[config.mk]
export PLATFORM = ihp-sg13g2
export DESIGN_NAME = demux_1to4
export DESIGN_NICKNAME = d
export VERILOG_FILES = /design/src/rtl/demux_1to4.sv
export SDC_FILE = /design/constraint.sdc
export NUM_CORES = 1
export LEC_CHECK = 0
export ABC_AREA = 0
export BUFFER_PORTS_ARGS = -buffer_cell sg13g2_buf_2
export CELL_PAD_IN_SITES_DETAIL_PLACEMENT = 0
export CELL_PAD_IN_SITES_GLOBAL_PLACEMENT = 1
export CORE_MARGIN = 22
export CORE_UTILIZATION = 30
export CTS_CLUSTER_DIAMETER = 200
export DETAILED_ROUTE_END_ITERATION = 12
export HOLD_SLACK_MARGIN = 0.1
export PLACE_DENSITY_LB_ADDON = 0.2
export SLEW_MARGIN = 25
export SYNTH_ARGS = -nofsm -noshare
export SYNTH_HDL_FRONTEND = slang
export SYNTH_SLANG_ARGS = --single-unit
[constraint.sdc]
create_clock -name clk -period 1.1 [get_ports clk]
set_clock_uncertainty 0.2 [all_clocks]
set_input_delay 0.055 -clock clk [delete_from_list [all_inputs] [get_ports clk]]
set_output_delay 0.055 -clock clk [all_outputs]
set_load 0.01 [all_outputs]
[src/rtl/demux_1to4.sv]
// 1-to-4 demultiplexer with a private FIFO per destination; depth 2 with
// DEMUX_SKID_EN defined (full rate per destination), depth 1 otherwise.
module demux_1to4 #(
   parameter int unsigned PLD_W = 4
) (
   input  logic             clk,
   input  logic             rst,
   input  logic             vld_src,
   input  logic [PLD_W-1:0] pld_src,
   input  logic [1:0]       sel_src,
   output logic             rdy_src,
   output logic             vld_dst0,
   output logic             vld_dst1,
   output logic             vld_dst2,
   output logic             vld_dst3,
   output logic [PLD_W-1:0] pld_dst0,
   output logic [PLD_W-1:0] pld_dst1,
   output logic [PLD_W-1:0] pld_dst2,
   output logic [PLD_W-1:0] pld_dst3,
   input  logic             rdy_dst0,
   input  logic             rdy_dst1,
   input  logic             rdy_dst2,
   input  logic             rdy_dst3,
   output logic             busy
);

`ifdef DEMUX_SKID_EN
   localparam int unsigned DEPTH = 2;
`else
   localparam int unsigned DEPTH = 1;
`endif
   localparam int unsigned NDST = 4;

   logic [1:0]       r_cnt  [NDST];
   logic [PLD_W-1:0] r_head [NDST];
`ifdef DEMUX_SKID_EN
   logic [PLD_W-1:0] r_tail [NDST];
   logic [PLD_W-1:0] w_tail_nxt [NDST];
`endif

   logic [1:0]       w_cnt_nxt  [NDST];
   logic [PLD_W-1:0] w_head_nxt [NDST];
   logic [NDST-1:0]  w_rdy_dst;
   logic [NDST-1:0]  w_push;
   logic [NDST-1:0]  w_pop;

   assign w_rdy_dst = {rdy_dst3, rdy_dst2, rdy_dst1, rdy_dst0};

   // Acceptance looks only at the selected buffer's registered occupancy.
   assign rdy_src = (r_cnt[sel_src] < 2'(DEPTH));

   always_comb begin
      w_push = '0;
      w_pop  = '0;
      for (int k = 0; k < int'(NDST); k++) begin
         w_cnt_nxt[k]  = r_cnt[k];
         w_head_nxt[k] = r_head[k];
`ifdef DEMUX_SKID_EN
         w_tail_nxt[k] = r_tail[k];
`endif
         w_pop[k]  = (r_cnt[k] != 2'd0) && w_rdy_dst[k];
         w_push[k] = vld_src && rdy_src && (sel_src == 2'(k));

         case ({w_push[k], w_pop[k]})
            2'b10:   w_cnt_nxt[k] = r_cnt[k] + 2'd1;
            2'b01:   w_cnt_nxt[k] = r_cnt[k] - 2'd1;
            default: w_cnt_nxt[k] = r_cnt[k];
         endcase

`ifdef DEMUX_SKID_EN
         if (w_pop[k]) begin
            w_head_nxt[k] = r_tail[k];
         end
         // Write slot is the occupancy left after this cycle's pop.
         if (w_push[k]) begin
            if ((r_cnt[k] - 2'(w_pop[k])) == 2'd0) begin
               w_head_nxt[k] = pld_src;
            end else begin
               w_tail_nxt[k] = pld_src;
            end
         end
`else
         if (w_push[k]) begin
            w_head_nxt[k] = pld_src;
         end
`endif
      end
   end

   always_ff @(posedge clk) begin
      if (rst) begin
         for (int k = 0; k < int'(NDST); k++) begin
            r_cnt[k]  <= 2'd0;
            r_head[k] <= '0;
`ifdef DEMUX_SKID_EN
            r_tail[k] <= '0;
`endif
         end
      end else begin
         for (int k = 0; k < int'(NDST); k++) begin
            r_cnt[k]  <= w_cnt_nxt[k];
            r_head[k] <= w_head_nxt[k];
`ifdef DEMUX_SKID_EN
            r_tail[k] <= w_tail_nxt[k];
`endif
         end
      end
   end

   assign vld_dst0 = (r_cnt[0] != 2'd0);
   assign vld_dst1 = (r_cnt[1] != 2'd0);
   assign vld_dst2 = (r_cnt[2] != 2'd0);
   assign vld_dst3 = (r_cnt[3] != 2'd0);
   assign pld_dst0 = r_head[0];
   assign pld_dst1 = r_head[1];
   assign pld_dst2 = r_head[2];
   assign pld_dst3 = r_head[3];
   assign busy     = vld_dst0 | vld_dst1 | vld_dst2 | vld_dst3;

endmodule

# Word level (Yosys, flattened, before mapping)
# Memory sizes are Yosys's and may differ from the RTL's.
# Cells that the tools add are included.
# W data, S select, Z words.
totals:
  n_memories: 2
  elab_cells: 66
  output_inout_bits: 22
  romBits: 0
  regBits: 0
  mem_bits_rw: 24
  in_bits: 13
  latch_bits: 0
classes:
  add_sub_neg: 8
  multipliers: 0
  n_eq_ne: 11
  div: 0
  n_reduce_logical: 14
  magnitude_cmp: 1
  n_bitwise: 11
  n_mux: 19
  shift: 0
mem_list:
  columns: ["name", "depth", "word_bits", "rd", "rd_clocked_by_memory_dff", "wr", "line", "rtl"]
  rows:
  - ["r_head", 4, 4, 4, 0, 4, "35", "logic [PLD_W-1:0] r_head [NDST];"]
  - ["r_cnt", 4, 2, 5, 0, 4, "34", "logic [1:0] r_cnt [NDST];"]
op_table:
  columns: ["op", "n"]
  rows:
  - ["$mux W4", 8]
  - ["$pmux W2 S2", 4]
  - ["$eq A2 B2 Y1 const B", 6]
  - ["$or A1 B1 Y1", 11]
  - ["$eq A2 B1 Y1 const B", 5]
  - ["$logic_and A1 B1 Y1", 9]
  - ["$add A2 B1 Y2 const B", 4]
  - ["$mux W2", 4]
  - ["$reduce_bool A2 Y1", 4]
  - ["$sub A2 B1 Y2 const B", 4]
  - ["$mux W1", 3]
  - ["$logic_not A2 Y1", 1]
  - ["$lt A2 B1 Y1 const B", 1]

# Logic depth before layout (Yosys ltp)
# Gate-level depths: netlist (run 1).
# An unclocked memory read counts as a cell.
logic_depth:
  depth_word: 7
  mapped_depth: 4
  depth_no_buf: 4

# Worst setup path after synthesis (run 1)
# Ideal clock, no wire load.
synth_timing:
  path_kind: "reg-to-reg"
  from: "memory r_cnt[2][0]"
  to: "memory r_head[2][2]"
  t_required_ns: 0.778
  synth_period_minus_slack_ns: 0.986
  arrival_ns: 0.664
  path_slack_ns: 0.114
  path_buffers: 0
  setup_ns: 0.122
  stages_incl_launch_ff: 5
  path_cell_list: "dfrbpq_1 -> nor2_2 -> inv_2 -> nor3_1 -> mux2_1"
synth_lines:
  columns: ["item", "line"]
  rows:
  - ["start, declared", "34"]
  - ["end, declared", "35"]

==> results.tsv, run 1 <==
metric	value	unit
die_width	128	um
crit_top_cell	buf_2	
tap_cells	0	
synth_area	0.00210	mm^2
root_buffer	buf_4	
antenna_found_initial	0	
switching_share	15.5	%
cts_tree	done	
core	0.00663	mm^2
worstMarginPinSlew	0.185	ns
syn_area_per_cell	20.2	um^2
worstSetupEndpointType	primary output	
synth_cell_types	20	
stdcell_count	183	
path_clk_slew	0.05	ns
hold_viol	4	
area_growth	36.4	%
synth_comb_area_leader	simple AND/OR/NAND/NOR gates	
max_freq	931	MHz
utilization	43.2	%
drv_cap	0	
finalWorstPathRequiredPeriod	1.07	ns
crit_chain	nor2_2, buf_2, mux4_1, buf_2	
drcViolationCount	0	
violations	negative hold slack	
insertion_delay	0.19	ns
fill_cells	420	
first_pass_iters	4	
synth_warnings	1	
syn_inst	104	
final_nets	198	
power.internal	1.48	mW
max_slew_margin	92.6	%
grt_pass1_vias	972	
ant_nets	0	
crit_path_top_delay_cell	dfrbpq_2	
synthSimpleGateAreaFrac	16.4	%
grt_usage	3.78	%
io_pins	35	
power.share.clock	20.0	%
viasPerCell	4.85	
wl_per_cell	23.5	um
n_antenna_cell	0	
muxShareOfSynthArea	15.6	%
vias	887	
io_buffers	34	
crit_required	0.84	ns
dieHeight	128	um
cts_buffer_depth	2	
path_max_fanout	4	
grt_pass1_wl	6360	um
die_area	0.0163	mm^2
place_inst	165	
seqCellArea	0.00118	mm^2
multi_input_area	815	um^2
drtIter0Drc	32	
power.switching	0.271	mW
final-setup-viol-count	0	
drv_fanout	0	
crit_buf_inv	2	
synth-seq-cells	24	
powerDensity	611	mW/mm^2
cellLeakagePower	249	nW
cts_made_buffers	5	
cp_top_family	flip-flops	
gp_congestion	0.518	
grt_setup_unrepaired	true	
drt-total-wl	4300	um
grt_max_degree	8	
detailed_place_hpwl	3370	um
holdWs	-0.0307	ns
vdd_drop_max	2790	uV
outcome	finished, violations left	
grt_overflow	0	
start_kind	flop	
crit_type	reg -> out	
cp_data_arrival_time	0.82	ns
start_util	31.7	%
hp-class	in -> reg	
seq_area_frac_synth	56.0	%
drive_above_1_share	31.1	%
htreeDepth	2	
cts_sinks	24	
synthXorXnorAreaFrac	0	%
combPwrFrac	10.1	%
synth-compound-area-share	6.22	%
sequentialPowerShare	69.9	%
cts_hold_buf	9	
num_rows	21	
slowest_delay	0.21	ns
finalMaxSlewViolations	0	
fin_crit_sh	97.6	%
## worst paths after layout
| path | cells past startpoint | slack [ns] | endpoint | start |
|---|---|---|---|---|
| max | 4 | 0.03 | rdy_src | r_cnt[3][0] |
| min reg2reg | 2 | 0.10 | r_cnt[0][1] | r_cnt[0][1] |
| min | 4 | -0.03 | r_cnt[0][0] | sel_src[1] |
| max reg2reg | 4 | 0.07 | r_cnt[2][0] | r_cnt[2][0] |
## logic make-up (layout without fill, tap and decap cells)
family / Yosys count / after routing
AOI/OAI and AO/OA: 12 / 12
buffers and inverters: 14 / 70
DFF: 24 / 24
muxes: 17 / 17
other: 1 / 24
and+or+nand+nor: 36 / 36
## sequential cells by signal, indices dropped and copies added, names as in the netlist
name and cells:
r_head 16, r_cnt 8
## power by group through the flow
| stage | Combinational, mW | Clock, mW | Sequential [mW] |
|---|---|---|---|
| detailed placement | 0.153 | 0 | 1.24 |
| floorplan | 0.0860 | 0 | 1.24 |
| global route | 0.193 | 0.389 | 1.22 |
| finish | 0.177 | 0.351 | 1.22 |
| global placement | 0.153 | 0 | 1.24 |
| CTS | 0.175 | 0.368 | 1.22 |
## metal layers
| layer | routed length [um] | GRT usage, % |
|---|---|---|
| Metal2 | 2390 | 9.52 |
| Metal3 | 1890 | 6.04 |
| Metal4 | 11 | 0 |
| Metal5 | 0 | 0 |
## synthesized netlist by cell type (all sizes together)
cell type / n / area, um^2
nor3: 1 / 9.07
nand2b: 4 / 36.3
buf: 6 / 67.1
nand3: 1 / 9.07
nor2b: 21 / 191
mux4: 1 / 38.1
nand3b: 1 / 12.7
a21oi: 8 / 72.6
nand4: 2 / 21.8
nor2: 4 / 43.5
or3: 1 / 14.5
dfrbpq: 24 / 1180
mux2: 16 / 290
tiehi: 1 / 7.26
a221oi: 4 / 58.1
inv: 8 / 45.4
nand2: 1 / 7.26
## repair_timing
item                                    4_1_cts  5_1_grt
endpoints found under the setup margin        3        5
setup buffers                                 0        4
pin swaps                                     0        2
gates resized for setup                       5        3
hold endpoints to repair                     24       12
## worst register-to-register path, stage delays in order (launching register included)
cell and delay, ns:
dfrbpq_1 0.21, nor2_2 0.09, inv_2 0.05, or3_2 0.20
a221oi_1 0.13
## per-stage QoR
step | hold slack [ns] | cell area (um^2) | setup WS (ns) | power (mW) | setup TNS [ns]
6_report | -0.0307 | 2860 | 0.0259 | 1.75 | 0
3_5_place_dp | 0.0189 | 2590 | -0.00553 | 1.39 | -0.00553
5_1_grt | -0.00863 | 2860 | -0.0252 | 1.80 | -0.0252
4_1_cts | -0.0421 | 2830 | 0.00191 | 1.76 | 0
3_3_place_gp | 0.0104 | 2590 | 0.0185 | 1.39 | 0
2_1_floorplan | -0.0695 | 2270 | 0.114 | 1.32 | 0
## cell usage in the layout, fill, tap and decap left out
master / instances
buf_2: 39
buf_1: 8
inv_2: 1
nand2b_1: 4
dlygate4sd3_1: 9
nor2b_2: 1
nand3_1: 1
nor3_2: 1
tiehi: 24
buf_4: 6
nand3b_1: 1
nor2b_1: 20
nor2_2: 4
nand2_1: 1
mux2_1: 16
nand4_1: 2
dfrbpq_1: 20
a21oi_1: 8
a221oi_1: 4
dfrbpq_2: 4
inv_1: 7
or3_2: 1
mux4_1: 1
## cell type report
cell class	count	area share (%)
flip-flops and latches	24	41.3
multi-input cells	65	28.5
repair buffers	57	20.0
tie cells	24	6.08
clock buffers	5	2.53
inverters	8	1.58
(Power assumes the default switching activity.)
==> run 2: changes to the inputs <==
- ABC_AREA: 0 -> 1
- HOLD_SLACK_MARGIN: 0.1 -> default
==> run 2 against run 1 <==
  * Core utilization grew 0.94 points
  * Synthesized cell count up 40%
  * Critical path type is now reg -> reg
  * Largest power group unchanged
  * Largest cell class unchanged
  * The run ends with negative setup slack unresolved
  * Final cell count up 29%
==> results.tsv, run 2 <==
metric	value	unit
cts_buffer_depth	2	
root_buffer	buf_4	
syn_area_per_cell	15.2	um^2
num_rows	22	
synth_top_area_cell	dfrbpq_1	
cts_sinks	24	
place_inst	216	
fin_total_pwr	1.82	mW
start_kind	flop	
io_buffers	34	
grt_setup_unrepaired	true	
pre_cts_ws	-0.0167	ns
crit_required	0.97	ns
die_width	130	um
powerDensity	581	mW/mm^2
grt_overflow	0	
n_antenna_cell	0	
finalMaxSlewViolations	0	
tap_cells	0	
crit_path_top_delay_cell	dfrbpq_2	
drv_cap	0	
dieHeight	130	um
seq_area_frac_synth	53.0	%
fin_crit_sh	104	%
synth_area	0.00222	mm^2
hold_viol	0	
tns	-0.664	ns
path_clk_slew	0.05	ns
setup_ws	-0.0450	ns
first_pass_iters	4	
synth_warnings	1	
gp_congestion	0.523	
grt_max_degree	9	
detailed_place_hpwl	3730	um
io_pins	35	
worstSetupEndpointType	flop	
grt_pass1_vias	1235	
core	0.00711	mm^2
drt-total-wl	4630	um
synth_ff_type	dfrbpq_1	
grt_pass1_wl	7170	um
synth.most_common_cell	inv_1	
crit_top_cell	nor2_2	
final_nets	251	
synth_common_cells	inv_1, dfrbpq_1, o21ai_1	
top_regs	r_head (16), r_cnt (8)	
final_common_cell	buf_2	
crit_type	reg -> reg	
grt_usage	3.84	%
path_max_fanout	8	
largest_reg_flops	16	
wl_per_cell	19.6	um
cellLeakagePower	262	nW
htreeDepth	2	
synth-seq-cells	24	
synth_top_area_share	53.0	%
finalWorstPathRequiredPeriod	1.14	ns
area_growth	41.4	%
vdd_drop_max	3960	uV
antenna_found_initial	0	
crit_chain	nor2_2, nor2_2, nor2_2, nand4_1, buf_4, nand2_2, nand2_2, a21oi_2	
slowest_delay	0.19	ns
drive_above_1_share	34.3	%
metal4_length	4	um
cp_data_arrival_time	1.02	ns
final_cell_mix	buf_2, inv_1, tiehi	
yosys-top-cells-area	dfrbpq_1, inv_1, o21ai_1, a21oi_1, nand2_2	
hp-class	in -> reg	
wl_metal2	2420	um
holdWs	0.0864	ns
utilization	44.1	%
viasPerCell	4.72	
violations	negative setup slack	
drcViolationCount	0	
final-setup-viol-count	21	
drtIter0Drc	69	
ant_nets	0	
insertion_delay	0.20	ns
start_util	31.2	%
largest-register	r_head	
vias	1114	
cts_made_buffers	5	
stdcell_count	236	
max_freq	873	MHz
worstMarginPinSlew	0.206	ns
stdcell_area	0.00314	mm^2
cts_tree	done	
outcome	finished, violations left	
die_area	0.0169	mm^2
drv_fanout	0	
place_area	0.00278	mm^2
syn_inst	146	
max_slew_margin	91.8	%
synth_cell_types	14	
routed-wl-metal3	2210	um
run 2: cell types whose count changed after synthesis, moves of 4 or more:
cell and change:
a21oi_1 +8, a21oi_2 +4, a221oi_1 -4, inv_1 +28
mux2_1 -16, nand2_1 +7, nand2_2 +12, nand2b_1 -4
nor2_1 +7, nor2b_1 -21, o21ai_1 +20
run 2: report_power, final:
group,total [mW],internal (mW),switching [mW]
sequential,1.24,1.23,0.0120
combinational,0.227,0.107,0.120
clock,0.356,0.168,0.188
run 2: worst max-delay path: cells and delay by family, from the launching register on:
family | cells | cell delay [ns]
AND/OR/NAND/NOR | 6 | 0.45
flip-flops | 1 | 0.19
buffers and inverters | 1 | 0.13
AO/OA/AOI/OAI | 1 | 0.06
run 2: path summary, 6_finish.rpt:
check              start      endpoint  slack (ns)  depth (start not counted)
max          r_cnt[1][0]   r_cnt[3][0]       -0.04                          8
min           sel_src[1]  r_head[2][1]        0.09                          6
max reg2reg  r_cnt[1][0]   r_cnt[3][0]       -0.04                          8
min reg2reg  r_cnt[0][1]   r_cnt[0][1]        0.09                          2
run 2: cells by family after synthesis:
family,after synthesis,synth area share [%]
other,1,0.327
and+or+nand+nor,40,17.1
DFF,24,53.0
buffers and inverters,41,12.2
AOI/OAI and AO/OA,40,17.3
run 2: layout make-up:
type                       instances  area, um^2
clock buffer                       5        72.6
fill                             456        3970
inverter                          35         191
sequential                        24        1180
timing repair buffer              68         729
tie                               24         174
multi-input combinational         80         786
run 2: per-layer routing:
metal	vias up	part of all wire, %	track usage (%)
Metal5	-	0	0
Metal3	2	48	6.81
Metal2	484	52	8.76
Metal4	0	0.086	0
Metal1	628	-	-
run 2: timing repair:
| action | 4_1_cts | 5_1_grt |
|---|---|---|
| endpoints found under the hold margin | 24 | 4 |
| resized for setup | 6 | 13 |
| setup endpoints to repair | 18 | 22 |
| setup buffers | 5 | 1 |
| pin swaps | 12 | 5 |
| hold buffers | 9 | 1 |
==> run 3: changes to the inputs <==
- CAP_MARGIN: default -> 25
- CORE_UTILIZATION: 30 -> 35
==> run 3 against run 2 <==
  * The flow still finishes with violations (negative setup slack)
  * Total power is 0.56% lower
  * Critical path depth is 1 lower
  * Non-clock buffer count is 1 higher
  * Global-route usage is 0.32 points higher
  * Worst hold slack worse by 0.082 ns
  * Via count is 2.9% lower
  * Register-to-register slack hardly changed
  * Sequential share of layout area is 0.17 points higher
  * Fmax is 0.48% lower
  * Final cell count is 0.42% higher
  * First-iteration DRC count is 36% lower
==> results.tsv, run 3 (same netlist as run 2, synthesis figures left out) <==
metric	value	unit
first_pass_iters	4	
htreeDepth	2	
num_rows	20	
crit_required	0.98	ns
combPwrFrac	12.2	%
crit_path_top_delay_cell	dfrbpq_2	
top_regs	r_head (16), r_cnt (8)	
wl_per_cell	18.1	um
insertion_delay	0.19	ns
holdWs	0.00486	ns
reg2reg_from	r_cnt[3][1]	
drv_cap	0	
stdcell_count	237	
core	0.00599	mm^2
io_pins	35	
drv_fanout	0	
utilization	52.2	%
final_cell_mix	inv_1, buf_2, tiehi	
gp_congestion	0.536	
largest-register	r_head	
max_slew_margin	91.8	%
violations	negative setup slack	
io_buffers	34	
drtIter0Drc	44	
r2r_slack	-0.05	ns
drive_above_1_share	33.3	%
start_kind	flop	
grt_setup_unrepaired	true	
power.switching	0.311	mW
fill_cells	370	
cellLeakagePower	191	nW
cp-endpoint	r_head[2][3]	
switching_share	17.2	%
area_growth	41.0	%
final_nets	252	
grt_overflow	0	
cts_buffer_depth	2	
grt_usage	4.16	%
die_area	0.0153	mm^2
crit_type	reg -> reg	
tns	-0.369	ns
largest_reg_flops	16	
pre_cts_ws	-0.0494	ns
slowest_delay	0.19	ns
detailed_place_hpwl	3470	um
place_inst	216	
fin_crit_sh	105	%
stdcell_area	0.00313	mm^2
finalMaxSlewViolations	0	
outcome	finished, violations left	
drt-total-wl	4300	um
setup_ws	-0.0504	ns
crit_chain	nor2_2, nor2_2, nor2_2, nand4_1, buf_4, o21ai_1, a21oi_2	
rr_endpoint	r_head[2][3]	
finalWorstPathRequiredPeriod	1.15	ns
tap_cells	0	
viasPerCell	4.57	
root_buffer	buf_4	
max_freq	869	MHz
hold_viol	0	
crit_top_cell	nor2_2	
ant_nets	0	
power.share.clock	19.3	%
die_width	124	um
vias	1082	
powerDensity	580	mW/mm^2
vdd_drop_max	5730	uV
grt_pass1_vias	1204	
setup.worst_path.start	r_cnt[3][1]	
cp_data_arrival_time	1.03	ns
path_max_fanout	7	
worstMarginPinSlew	0.206	ns
n_antenna_cell	0	
cts_sinks	24	
antenna_found_initial	0	
path_clk_slew	0.04	ns
power.internal	1.50	mW
dieHeight	124	um
drcViolationCount	0	
final-setup-viol-count	17	
place_area	0.00278	mm^2
grt_max_degree	9	
ff2ff_path_depth	7	
cts_tree	done	
hp-class	in -> reg	
worstSetupEndpointType	flop	
grt_pass1_wl	7000	um
start_util	37.0	%
cts_made_buffers	5	
sequentialPowerShare	68.4	%
fin_total_pwr	1.81	mW
## run 3: area by class of cell
type | instances | area [um^2] | area share, %
tie cells | 24 | 174 | 5.57
inverters | 35 | 191 | 6.09
flip-flops and latches | 24 | 1180 | 37.9
multi-input cells | 80 | 780 | 25.0
repair buffers | 69 | 724 | 23.2
clock buffers | 5 | 72.6 | 2.32
## run 3: power by group through the flow
stage	clock network [mW]	registers [mW]	logic, mW
floorplan	0	1.26	0.0960
global placement	0	1.25	0.189
detailed placement	0	1.25	0.192
CTS	0.371	1.24	0.223
global route	0.408	1.24	0.249
finish	0.351	1.24	0.222
## run 3: timing repair
action	CTS	global route
gates cloned	0	0
setup buffers	5	2
pin swaps	6	11
endpoints found under the setup margin	15	21
gates resized for setup	10	6
endpoints found under the hold margin	24	0
hold buffers	9	0
## run 3: worst max-delay path: cells and delay by family (launching register included)
kind / cells / cell delay [ns]
compound gates: 2 / 0.17
flops: 1 / 0.19
buf+inv: 1 / 0.13
simple gates: 4 / 0.35
## run 3: routing by layer
layer	vias up	global-route usage [%]	wire, um
Metal1	638	-	-
Metal2	440	9.87	2300
Metal3	4	7.10	1980
Metal4	0	0	12
Metal5	-	0	0
## run 3: worst min-delay path by stage
stage,startpoint,end,cells after the start
final,rst,r_cnt[0][0],3
after global placement,r_head[0][0],r_head[0][0],2
after CTS,rst,r_cnt[3][0],3
after detailed placement,r_cnt[3][1],r_cnt[3][1],2
after global routing,rst,r_cnt[0][0],3
after floorplan,pld_src[0],r_head[0][0],2
